`config.mk`:
```
export PLATFORM = asap7
export DESIGN_NAME = dp_ram_fifo_ctrl
export DESIGN_NICKNAME = d
export VERILOG_FILES = /design/src/rtl/dp_ram_pkg.sv /design/src/rtl/dp_ram_rdbuf.sv /design/src/rtl/dp_ram_fifo_ctrl.sv
export SDC_FILE = /design/constraint.sdc
export NUM_CORES = 1
export LEC_CHECK = 0
export BUFFER_PORTS_ARGS = -buffer_cell BUFx2_ASAP7_75t_R
export CAP_MARGIN = 10
export CORE_MARGIN = 1
export CORE_UTILIZATION = 54
export CORNER = TC
export DETAILED_ROUTE_END_ITERATION = 12
export PLACE_DENSITY = 0.79
export SYNTH_ARGS = -nofsm -noshare
export SYNTH_HDL_FRONTEND = slang
export SYNTH_SLANG_ARGS = --single-unit
```
`constraint.sdc`:
```
# times in ps, capacitances in fF
create_clock -name clk -period 500 [get_ports clk]
set_input_delay 100 -clock clk [delete_from_list [all_inputs] [get_ports clk]]
set_output_delay 100 -clock clk [all_outputs]
set_load 0.5 [all_outputs]
```
`src/rtl/dp_ram_pkg.sv`:
```
// Shared sizing and types for dp_ram and the FIFO controller that drives it.
package dp_ram_pkg;
  localparam int ADDR_W = 5;
  localparam int DATA_W = 8;
  localparam int DEPTH  = 1 << ADDR_W;

  typedef logic [ADDR_W-1:0] addr_t;
  typedef logic [DATA_W-1:0] data_t;
  typedef logic [ADDR_W:0]   cnt_t;
endpackage

```
`src/rtl/dp_ram_rdbuf.sv`:
```
// Two-entry in-order buffer catching RAM read data; head is always entry 0.
module dp_ram_rdbuf
  import dp_ram_pkg::*;
(
  input  logic              clk,
  input  logic              rst_n,
  input  logic              push,
  input  logic [DATA_W-1:0] push_data,
  input  logic              pop,
  output logic [DATA_W-1:0] head,
  output logic [1:0]        cnt
);
  data_t e0, e1;

  assign head = e0;

  // Pop is only ever requested with cnt != 0 and push never overflows, so
  // the unlisted corner cases need no handling.
  always_ff @(posedge clk or negedge rst_n) begin
    if (!rst_n) begin
      e0  <= '0;
      e1  <= '0;
      cnt <= '0;
    end else begin
      case ({push, pop})
        2'b10: begin
          if (cnt == 2'd0) e0 <= push_data;
          else             e1 <= push_data;
          cnt <= cnt + 2'd1;
        end
        2'b01: begin
          e0  <= e1;
          cnt <= cnt - 2'd1;
        end
        2'b11: begin
          if (cnt == 2'd1) begin
            e0 <= push_data;
          end else begin
            e0 <= e1;
            e1 <= push_data;
          end
        end
        default: ;
      endcase
    end
  end
endmodule

```
`src/rtl/dp_ram_fifo_ctrl.sv`:
```
// Streams bytes through an external 1R/1W dp_ram as a FIFO, hiding its read latency.
module dp_ram_fifo_ctrl
  import dp_ram_pkg::*;
(
  input  logic              clk,
  input  logic              rst_n,
  input  logic              s_valid,
  output logic              s_ready,
  input  logic [DATA_W-1:0] s_data,
  output logic              m_valid,
  input  logic              m_ready,
  output logic [DATA_W-1:0] m_data,
  output logic              ram_wr_en,
  output logic [ADDR_W-1:0] ram_wr_addr,
  output logic [DATA_W-1:0] ram_w_data,
  output logic              ram_rd_en,
  output logic [ADDR_W-1:0] ram_rd_addr,
  input  logic [DATA_W-1:0] ram_r_data,
  output logic [ADDR_W:0]   count
);
  addr_t      wr_ptr, rd_ptr;
  cnt_t       mem_cnt;
  logic       inflight;
  logic [1:0] ob_cnt;
  logic       run;
  logic       pop;
  logic       wr_fire;

  assign count = mem_cnt + cnt_t'(inflight) + cnt_t'(ob_cnt);

  // run keeps s_ready low through reset and for the edge that releases it.
  assign s_ready     = run && (count < cnt_t'(DEPTH));
  assign wr_fire     = s_valid && s_ready;
  assign ram_wr_en   = wr_fire;
  assign ram_wr_addr = wr_ptr;
  assign ram_w_data  = s_data;

  assign m_valid = (ob_cnt != 2'd0);
  assign pop     = m_valid && m_ready;

  // Issue only if the buffer will have room once this read returns.
  assign ram_rd_en   = (mem_cnt != '0) &&
                       ((3'(ob_cnt) + 3'(inflight)) < (3'd2 + 3'(pop)));
  assign ram_rd_addr = rd_ptr;

  always_ff @(posedge clk or negedge rst_n) begin
    if (!rst_n) begin
      wr_ptr   <= '0;
      rd_ptr   <= '0;
      mem_cnt  <= '0;
      inflight <= 1'b0;
      run      <= 1'b0;
    end else begin
      run      <= 1'b1;
      inflight <= ram_rd_en;
      if (wr_fire)   wr_ptr <= wr_ptr + addr_t'(1);
      if (ram_rd_en) rd_ptr <= rd_ptr + addr_t'(1);
      case ({wr_fire, ram_rd_en})
        2'b10:   mem_cnt <= mem_cnt + cnt_t'(1);
        2'b01:   mem_cnt <= mem_cnt - cnt_t'(1);
        default: ;
      endcase
    end
  end

  dp_ram_rdbuf u_rdbuf (
    .clk       (clk),
    .rst_n     (rst_n),
    .push      (inflight),
    .push_data (ram_r_data),
    .pop       (pop),
    .head      (m_data),
    .cnt       (ob_cnt)
  );
endmodule

```
==> flow_metrics.env, run 1 <==
export IMPL_final_util=0.6695
export IMPL_syn2layout_area_growth_pct=18.15
export IMPL_routedLengthm2_um=163
export IMPL_drive_above_1_share=0.3208
export IMPL_ioPinCount=56
export IMPL_timing_critical_path_buf_inv=3
export IMPL_synthTopCellsByCount="DFFASRHQNx1_ASAP7_75t_R (36), INVx1_ASAP7_75t_R (30), AO21x1_ASAP7_75t_R (17), NAND2x1_ASAP7_75t_R (15), NOR2x1_ASAP7_75t_R (13)"
export IMPL_layout_worst_path_cycle_share=0.9477
export IMPL_yosysUniqueCellTypes=28
export IMPL_grt_use_total=0.06727
export IMPL_syn_mean_instance_area_sq_um=0.1465
export IMPL_synth_largest_area_cell="DFFASRHQNx1_ASAP7_75t_R"
export IMPL_critPathTopFamily="flip-flops"
export IMPL_crit_path_top_delay_cell="DFFASRHQNx1_ASAP7_75t_R"
export IMPL_rsz_0062_raised_after_global_routing="false"
export IMPL_path_max_fanout=9
export IMPL_status="completed"
export IMPL_final_non_filler_cell_area_sq_um=34.26
export IMPL_grt_first_pass_wirelength_um=751
export IMPL_p_leak_nw=20.49
export IMPL_area_contributors_post_synth="DFFASRHQNx1_ASAP7_75t_R (47%), XNOR2x2_ASAP7_75t_R (6.6%), AO21x1_ASAP7_75t_R (5.1%)"
export IMPL_num_antenna_cells=0
export IMPL_cts_tree="built"
export IMPL_m4WireLength_um=42
export IMPL_synth_cells=198
export IMPL_grt_pass1_vias=1713
export IMPL_antenna_left=0
export IMPL_wirelength_um=460
export IMPL_synth_ff_type="DFFASRHQNx1_ASAP7_75t_R"
export IMPL_timing_final_setup_violations=0
export IMPL_m3_wirelength_um=223
export IMPL_worst_endpoint_required_ps=400
export IMPL_crit_path_dat_ps=374
export IMPL_worst_clock_skew_ps=6.138
export IMPL_worstMarginPinSlew_ps=155.7
export IMPL_dieWidth_um=9.328
export IMPL_cts_post_setup_buffers_inserted=0
export IMPL_die_height_um=9.328
export IMPL_floorplan_core_area_sq_um=51.18
export IMPL_clkSlewWorstSetupHoldPaths_ps=35
export IMPL_start_util=0.5667
export IMPL_filler_cell_count=284
export IMPL_tritoncts_num_sinks=36
export IMPL_hold_ws_ps=55.88
export IMPL_critPathCaptureType="primary output"
export IMPL_dr_iter_0_viols=32
export IMPL_max_freq_ghz=2.110
export IMPL_cts_resized_gates=0
export IMPL_grt_overflow_total=0
export IMPL_syn_cell_area_sq_um=29.00
export IMPL_holdCritPathClass="flip-flop to flip-flop"
export IMPL_cts_hold_buffers_added=0
export IMPL_max_vdd_ir_drop_v=0.003035
export IMPL_sequential_share_of_the_synthesized_area=0.4706
export IMPL_fin_nets=287
export IMPL_drt_pass1_iter_count=2
export IMPL_insertion_delay_ps=54
export IMPL_total_power_uw=528.6
export IMPL_cellPowerDensity_nw_per_um2=15430
export IMPL_yosysTopAreaCellShare=0.4706
export IMPL_routed_vias_inst=5.918
export IMPL_drv_slew=0
export IMPL_total_number_of_vias=1876
export IMPL_number_of_buffers_created_by_cts=5
export IMPL_worst_path_most_repeated_cell="INVx1_ASAP7_75t_R"
export IMPL_ys_ff_latch=36
export IMPL_critPathKind="flip-flop to primary output"
export IMPL_cp_cell_sequence="INVx1 -> FAx1 -> MAJx2 -> OR3x1 -> AO21x1 -> INVx1 -> BUFx2"
export IMPL_timing_hold_violations_final=0
export IMPL_yosys_cell_count_top_type="DFFASRHQNx1_ASAP7_75t_R"
export IMPL_synth_yosys_warnings=1
export IMPL_worst_setup_path_start_kind="flip-flop"
export IMPL_wl_per_cell_um=1.451
export IMPL_io_buffers=39
export IMPL_cts_root_buffer="BUFx2_ASAP7_75t_R"
export IMPL_place_detailed_hpwl_um=354.8
export IMPL_core_rowCount=26
export IMPL_fin_crit_ps=473.8
export IMPL_grt_start_max_net_pins=37
export IMPL_place_gp_congestion=0.5108
export IMPL_max_stage_delay_ps=89
export IMPL_max_cap_viol_count=0
export IMPL_h_tree_depth=2
export IMPL_placed_area_sq_um=33.53
export IMPL_clock_path_buffers=2
export IMPL_slew_headroom=0.5135
export IMPL_fin_tns_setup_ps=0
export IMPL_dieArea_sq_um=87.01
export IMPL_post_route_drc_count=0
export IMPL_postSynth_asyncResetShare=1.000
==> logic make-up after synthesis <==
kind of cell	count (synthesis)	synth area share
AO/OA/AOI/OAI	42	0.1498
XOR/XNOR	17	0.09502
adder cells (fa/ha/maj)	4	0.02564
buffers and inverters	47	0.09553
flip-flops	36	0.4706
other	1	0.001508
AND/OR/NAND/NOR	51	0.1619
==> flip-flops by register name (all words and copies together), names as in the netlist <==
register / flops
u_rdbuf.e1: 8
u_rdbuf.head: 8
mem_cnt: 6
ram_rd_addr: 5
ram_wr_addr: 5
u_rdbuf.cnt: 2
inflight: 1
run: 1
==> path summary, 6_finish.rpt <==
kind	start	to	slack (ps)	depth (start not counted)
max	inflight$_DFF_PN0_	ram_wr_en	26	7
min	u_rdbuf.head[3]$_DFFE_PN0P_	u_rdbuf.head[3]$_DFFE_PN0P_	56	1
max reg2reg	inflight$_DFF_PN0_	mem_cnt[4]$_DFFE_PN0P_	53	10
min reg2reg	u_rdbuf.head[3]$_DFFE_PN0P_	u_rdbuf.head[3]$_DFFE_PN0P_	56	1
max in group asynchronous	rst_n	ram_rd_addr[4]$_DFFE_PN0P_	397	1
min in group asynchronous	rst_n	mem_cnt[3]$_DFFE_PN0P_	69	1
==> through the flow <==
| step | setup slack (ps) | instances |
|---|---|---|
| after CTS | 24.48 | 317 |
| after detailed placement | 55.06 | 309 |
| final | 26.17 | 317 |
| after global routing | 10.60 | 317 |
| after floorplan | 92.70 | 234 |
| after global placement | 63.01 | 309 |
==> routing by layer <==
layer / track usage / up-vias
M2: 0.1390 / 1023
M7: 0 / -
M6: 0.001505 / 0
M1: - / 706
M5: 0.03328 / 4
M4: 0.03047 / 44
M3: 0.1288 / 99
==> where the power goes <==
part,internal (mW),total [mW],switching [mW]
Clock,0.0203,0.0503,0.0300
Sequential,0.148,0.192,0.0444
Combinational,0.156,0.286,0.130
==> cell usage in the layout (no fill, tap or decap), drive strengths merged <==
cell,count
AND2,6
AND3,2
AND5,1
AO21,17
AO22,1
AOI21,9
BUF,45
DFFASRHQN,36
FA,3
INV,33
MAJ,1
NAND2,15
NOR2,13
NOR3,1
OA21,5
OA211,8
OAI21,2
OR2,2
OR3,6
OR4,5
TIEHI,37
XNOR2,14
XOR2,3
==> final cells by class <==
type / count / area (sq um) / share of cell area
Clock buffer: 6 / 0.5686 / 0.01660
Clock inverter: 2 / 0.1604 / 0.004681
Inverter: 31 / 1.371 / 0.04000
Multi-Input combinational cell: 114 / 12.54 / 0.3660
Sequential cell: 36 / 13.65 / 0.3983
Tap cell: 52 / 1.516 / 0.04426
Tie cell: 37 / 1.618 / 0.04723
Timing Repair Buffer: 39 / 2.843 / 0.08298
Power figures use the tool's default switching activity.
==> run 2, diff against run 1 <==
- BUFFER_PORTS_ARGS: -buffer_cell BUFx2_ASAP7_75t_R -> unset
- CORE_UTILIZATION: 54 -> 62
- DONT_BUFFER_PORTS: unset -> 1
- PLACE_DENSITY: 0.79 -> 0.78
==> flow_metrics.env, run 2 (synthesis results as in run 1) <==
export IMPL_multi_input_area_sq_um=12.54
export IMPL_worstMarginPinSlew_ps=139.2
export IMPL_drive_above_1_share=0.2035
export IMPL_worst_endpoint_required_ps=400
export IMPL_status="completed"
export IMPL_register_area_sq_um=13.65
export IMPL_start_util=0.6314
export IMPL_syn2layout_area_growth_pct=8.093
export IMPL_slew_headroom=0.5650
export IMPL_routedLengthm2_um=140
export IMPL_ioPinCount=56
export IMPL_placed_cells=268
export IMPL_cts_post_setup_buffers_inserted=0
export IMPL_critPathCaptureType="primary output"
export IMPL_setup_reg_to_reg_worst_slack_ps=52
export IMPL_timing_hold_violations_final=0
export IMPL_total_power_uw=482.4
export IMPL_layout_worst_path_cycle_share=0.9056
export IMPL_grt_use_total=0.07975
export IMPL_cts_root_buffer="BUFx2_ASAP7_75t_R"
export IMPL_crit_path_dat_ps=353
export IMPL_floorplan_core_area_sq_um=45.93
export IMPL_max_vdd_ir_drop_v=0.002786
export IMPL_place_detailed_hpwl_um=371.4
export IMPL_m4WireLength_um=55
export IMPL_drt_pass1_iter_count=4
export IMPL_clock_path_buffers=2
export IMPL_holdCritPathClass="input pin to async pin"
export IMPL_number_of_buffers_created_by_cts=5
export IMPL_antenna_left=0
export IMPL_grt_overflow_total=0
export IMPL_drv_slew=0
export IMPL_final_util=0.6825
export IMPL_fin_crit_ps=452.8
export IMPL_fin_tns_setup_ps=0
export IMPL_grt_pass1_vias=1678
export IMPL_critPathTopFamily="flip-flops"
export IMPL_num_antenna_cells=0
export IMPL_cts_hold_buffers_added=0
export IMPL_layout_common_cells="TIEHIx1_ASAP7_75t_R (37), DFFASRHQNx1_ASAP7_75t_R (36), INVx1_ASAP7_75t_R (30), AO21x1_ASAP7_75t_R (17), NAND2x1_ASAP7_75t_R (15)"
export IMPL_h_tree_depth=2
export IMPL_cellPowerDensity_nw_per_um2=15390
export IMPL_dieWidth_um=8.839
export IMPL_m3_wirelength_um=258
export IMPL_cp_num_cells=6
export IMPL_path_max_fanout=9
export IMPL_total_number_of_vias=1734
export IMPL_io_buffers=0
export IMPL_cp_cell_sequence="INVx1 -> FAx1 -> MAJx2 -> OR3x1 -> AO21x1 -> INVx1"
export IMPL_filler_cell_count=233
export IMPL_grt_first_pass_wirelength_um=788
export IMPL_wirelength_um=483
export IMPL_fin_nets=248
export IMPL_final_cells=276
export IMPL_critical_path_endpoint="ram_wr_en"
export IMPL_worst_r2r_path_depth=10
export IMPL_timing_final_setup_violations=0
export IMPL_critPathLaunch="inflight$_DFF_PN0_"
export IMPL_rsz_0062_raised_after_global_routing="false"
export IMPL_critPathKind="flip-flop to primary output"
export IMPL_die_height_um=8.839
export IMPL_worst_setup_path_start_kind="flip-flop"
export IMPL_worst_clock_skew_ps=4.973
export IMPL_cts_tree="built"
export IMPL_grt_start_max_net_pins=37
export IMPL_regToRegEndpoint="mem_cnt[2]$_DFFE_PN0P_"
export IMPL_cts_resized_gates=0
export IMPL_place_gp_congestion=0.5054
export IMPL_timing_critical_path_buf_inv=2
export IMPL_max_stage_delay_ps=89
export IMPL_core_rowCount=25
export IMPL_wl_per_cell_um=1.750
export IMPL_dieArea_sq_um=78.13
export IMPL_r2r_start="inflight$_DFF_PN0_"
export IMPL_worst_path_most_repeated_cell="INVx1_ASAP7_75t_R"
export IMPL_dr_iter_0_viols=36
export IMPL_clkSlewWorstSetupHoldPaths_ps=34
export IMPL_max_freq_ghz=2.209
export IMPL_crit_path_top_delay_cell="DFFASRHQNx1_ASAP7_75t_R"
export IMPL_post_route_drc_count=0
export IMPL_p_leak_nw=17.53
export IMPL_max_cap_viol_count=0
export IMPL_insertion_delay_ps=52
export IMPL_routed_vias_inst=6.283
export IMPL_mostFrequentLayoutCell="TIEHIx1_ASAP7_75t_R"
export IMPL_tritoncts_num_sinks=36
[run 2: per-stage QoR]
stage / area, sq um / setup slack (ps) / hold WS (ps)
floorplan: 30.57 / 92.70 / 56.03
global placement: 30.63 / 63.82 / 57.58
detailed placement: 30.63 / 53.47 / 58.29
CTS: 31.35 / 45.21 / 16.08
global route: 31.35 / 32.21 / 11.74
finish: 31.35 / 47.22 / 17.15
[run 2: cell type report]
class                      count  share of cell area
clock buffer                   7             0.02047
multi-input combinational    114              0.4000
clock inverter                 1            0.002326
tap                           50             0.04651
sequential                    36              0.4353
tie                           37             0.05163
inverter                      31             0.04372
[run 2: worst min-delay path by stage]
stage                                      from                          end  slack (ps)  cells after the start
floorplan           u_rdbuf.head[0]$_DFFE_PN0P_  u_rdbuf.head[0]$_DFFE_PN0P_          56                      1
global placement    u_rdbuf.head[1]$_DFFE_PN0P_  u_rdbuf.head[1]$_DFFE_PN0P_          58                      1
detailed placement  u_rdbuf.head[3]$_DFFE_PN0P_  u_rdbuf.head[3]$_DFFE_PN0P_          58                      1
CTS                                       rst_n       mem_cnt[5]$_DFFE_PN0P_          16                      0
global route                              rst_n    u_rdbuf.e1[2]$_DFFE_PN0P_          12                      0
finish                                    rst_n    u_rdbuf.e1[2]$_DFFE_PN0P_          17                      0
[run 2: power breakdown]
group / switching [mW] / total [mW] / internal (mW)
Combinational: 0.118 / 0.240 / 0.122
Clock: 0.0281 / 0.0494 / 0.0213
Sequential: 0.0449 / 0.193 / 0.148
Total: 0.191 / 0.482 / 0.291
[run 2: metal layers]
metal	GRT usage	up-vias
M7	0	-
M6	0.002591	0
M5	0.03125	6
M4	0.04047	42
M3	0.1731	108
M2	0.1419	952
M1	-	626
==> run 3, diff against run 2 <==
- CORE_MARGIN: 1 -> unset
- CTS_BUF_LIST: unset -> BUFx16f_ASAP7_75t_R
==> flow_metrics.env, run 3 (synthesis results as in run 1) <==
export IMPL_status="completed"
export IMPL_layout_worst_path_cycle_share=0.8927
export IMPL_final_cells=276
export IMPL_antenna_left=0
export IMPL_regToRegEndpoint="mem_cnt[4]$_DFFE_PN0P_"
export IMPL_cts_root_buffer="BUFx16f_ASAP7_75t_R"
export IMPL_fin_tns_setup_ps=0
export IMPL_critPathKind="flip-flop to flip-flop"
export IMPL_dieWidth_um=8.839
export IMPL_wl_per_cell_um=1.786
export IMPL_dr_iter_0_viols=55
export IMPL_placed_cells=268
export IMPL_p_leak_nw=19.45
export IMPL_io_buffers=0
export IMPL_routed_vias_inst=6.395
export IMPL_clock_path_buffers=2
export IMPL_layout_common_cells="TIEHIx1_ASAP7_75t_R (37), DFFASRHQNx1_ASAP7_75t_R (36), INVx1_ASAP7_75t_R (31), AO21x1_ASAP7_75t_R (17), NAND2x1_ASAP7_75t_R (15)"
export IMPL_cts_hold_buffers_added=0
export IMPL_mostFrequentLayoutCell="TIEHIx1_ASAP7_75t_R"
export IMPL_timing_final_setup_violations=0
export IMPL_total_number_of_vias=1765
export IMPL_drv_slew=0
export IMPL_max_vdd_ir_drop_v=0.003845
export IMPL_crit_path_dat_ps=465
export IMPL_drive_above_1_share=0.1991
export IMPL_cts_tree="built"
export IMPL_critPathCaptureType="flip-flop"
export IMPL_grt_start_max_net_pins=37
export IMPL_ioPinCount=56
export IMPL_dieArea_sq_um=78.13
export IMPL_setup_reg_to_reg_worst_slack_ps=54
export IMPL_h_tree_depth=2
export IMPL_r2r_start="inflight$_DFF_PN0_"
export IMPL_number_of_buffers_created_by_cts=5
export IMPL_syn2layout_area_growth_pct=11.76
export IMPL_fin_crit_ps=446.4
export IMPL_grt_overflow_total=0
export IMPL_timing_hold_violations_final=0
export IMPL_place_gp_congestion=0.5054
export IMPL_start_util=0.6314
export IMPL_max_freq_ghz=2.240
export IMPL_tritoncts_num_sinks=36
export IMPL_cellPowerDensity_nw_per_um2=16710
export IMPL_worst_setup_path_start_kind="flip-flop"
export IMPL_wirelength_um=493
export IMPL_slew_headroom=0.5652
export IMPL_insertion_delay_ps=39
export IMPL_post_route_drc_count=0
export IMPL_floorplan_core_area_sq_um=45.93
export IMPL_clkSlewWorstSetupHoldPaths_ps=10
export IMPL_rsz_0062_raised_after_global_routing="false"
export IMPL_cts_post_setup_buffers_inserted=0
export IMPL_place_detailed_hpwl_um=371.4
export IMPL_grt_pass1_vias=1682
export IMPL_die_height_um=8.839
export IMPL_worst_r2r_path_depth=10
export IMPL_fin_nets=248
export IMPL_path_max_fanout=9
export IMPL_grt_first_pass_wirelength_um=809
export IMPL_grt_use_total=0.08248
export IMPL_worst_clock_skew_ps=1.708
export IMPL_max_cap_viol_count=0
export IMPL_core_rowCount=25
export IMPL_holdCritPathClass="input pin to async pin"
export IMPL_cts_resized_gates=0
export IMPL_worstMarginPinSlew_ps=139.1
export IMPL_num_antenna_cells=0
export IMPL_drt_pass1_iter_count=4
export IMPL_filler_cell_count=225
export IMPL_worst_endpoint_required_ps=519
==> run 3: critical path, cell delays in order (launching register included) <==
cell and delay [ps]:
DFFASRHQNx1_ASAP7_75t_R 82, INVx1_ASAP7_75t_R 34, FAx1_ASAP7_75t_R 33, MAJx2_ASAP7_75t_R 37, OR3x1_ASAP7_75t_R 34, AO21x1_ASAP7_75t_R 49, AND2x4_ASAP7_75t_R 36, FAx1_ASAP7_75t_R 38
AND3x1_ASAP7_75t_R 31, AO22x1_ASAP7_75t_R 28, XNOR2x1_ASAP7_75t_R 22
==> run 3: worst max path at each step <==
stage / end / depth (start not counted) / startpoint
3_3_place_gp: mem_cnt[4]$_DFFE_PN0P_ / 10 / inflight$_DFF_PN0_
5_1_grt: mem_cnt[2]$_DFFE_PN0P_ / 10 / inflight$_DFF_PN0_
4_1_cts: mem_cnt[4]$_DFFE_PN0P_ / 10 / inflight$_DFF_PN0_
2_1_floorplan: mem_cnt[4]$_DFFE_PN0P_ / 11 / mem_cnt[0]$_DFFE_PN0P_
6_report: mem_cnt[4]$_DFFE_PN0P_ / 10 / inflight$_DFF_PN0_
3_5_place_dp: mem_cnt[4]$_DFFE_PN0P_ / 10 / inflight$_DFF_PN0_
==> run 3: power breakdown <==
group	internal (mW)	leakage [nW]	switching, mW
combinational	0.122	10.3	0.119
sequential	0.149	6.39	0.0451
clock	0.0706	2.71	0.0355
==> run 3: through the flow <==
step	setup slack (ps)	total power, mW	util	cell area, sq um	hold WS, ps
after global placement	63.82	0.4304	0.6670	30.63	57.58
after global routing	40.11	0.5616	0.7057	32.41	35.63
after detailed placement	53.47	0.4370	0.6670	30.63	58.29
after CTS	55.45	0.5447	0.7057	32.41	36.78
after floorplan	92.70	0.4227	-	30.57	56.03
final	53.64	0.5416	0.7057	32.41	37.56
==> run 3: cell type report <==
type	instances	area, sq um	area share
clock buffers	5	1.604	0.04948
clock inverters	3	0.1750	0.005398
inverters	31	1.371	0.04229
multi-input cells	114	12.54	0.3869
flip-flops and latches	36	13.65	0.4211
well taps	50	1.458	0.04498
tie cells	37	1.618	0.04993
==> run 3: metal layers <==
metal | track usage | routed length, um | vias up
M6 | 0.002591 | 0 | 0
M7 | 0 | 0 | -
M3 | 0.1771 | 261 | 141
M2 | 0.1468 | 139 | 953
M4 | 0.04260 | 62 | 39
M5 | 0.03404 | 29 | 6
M1 | - | - | 626
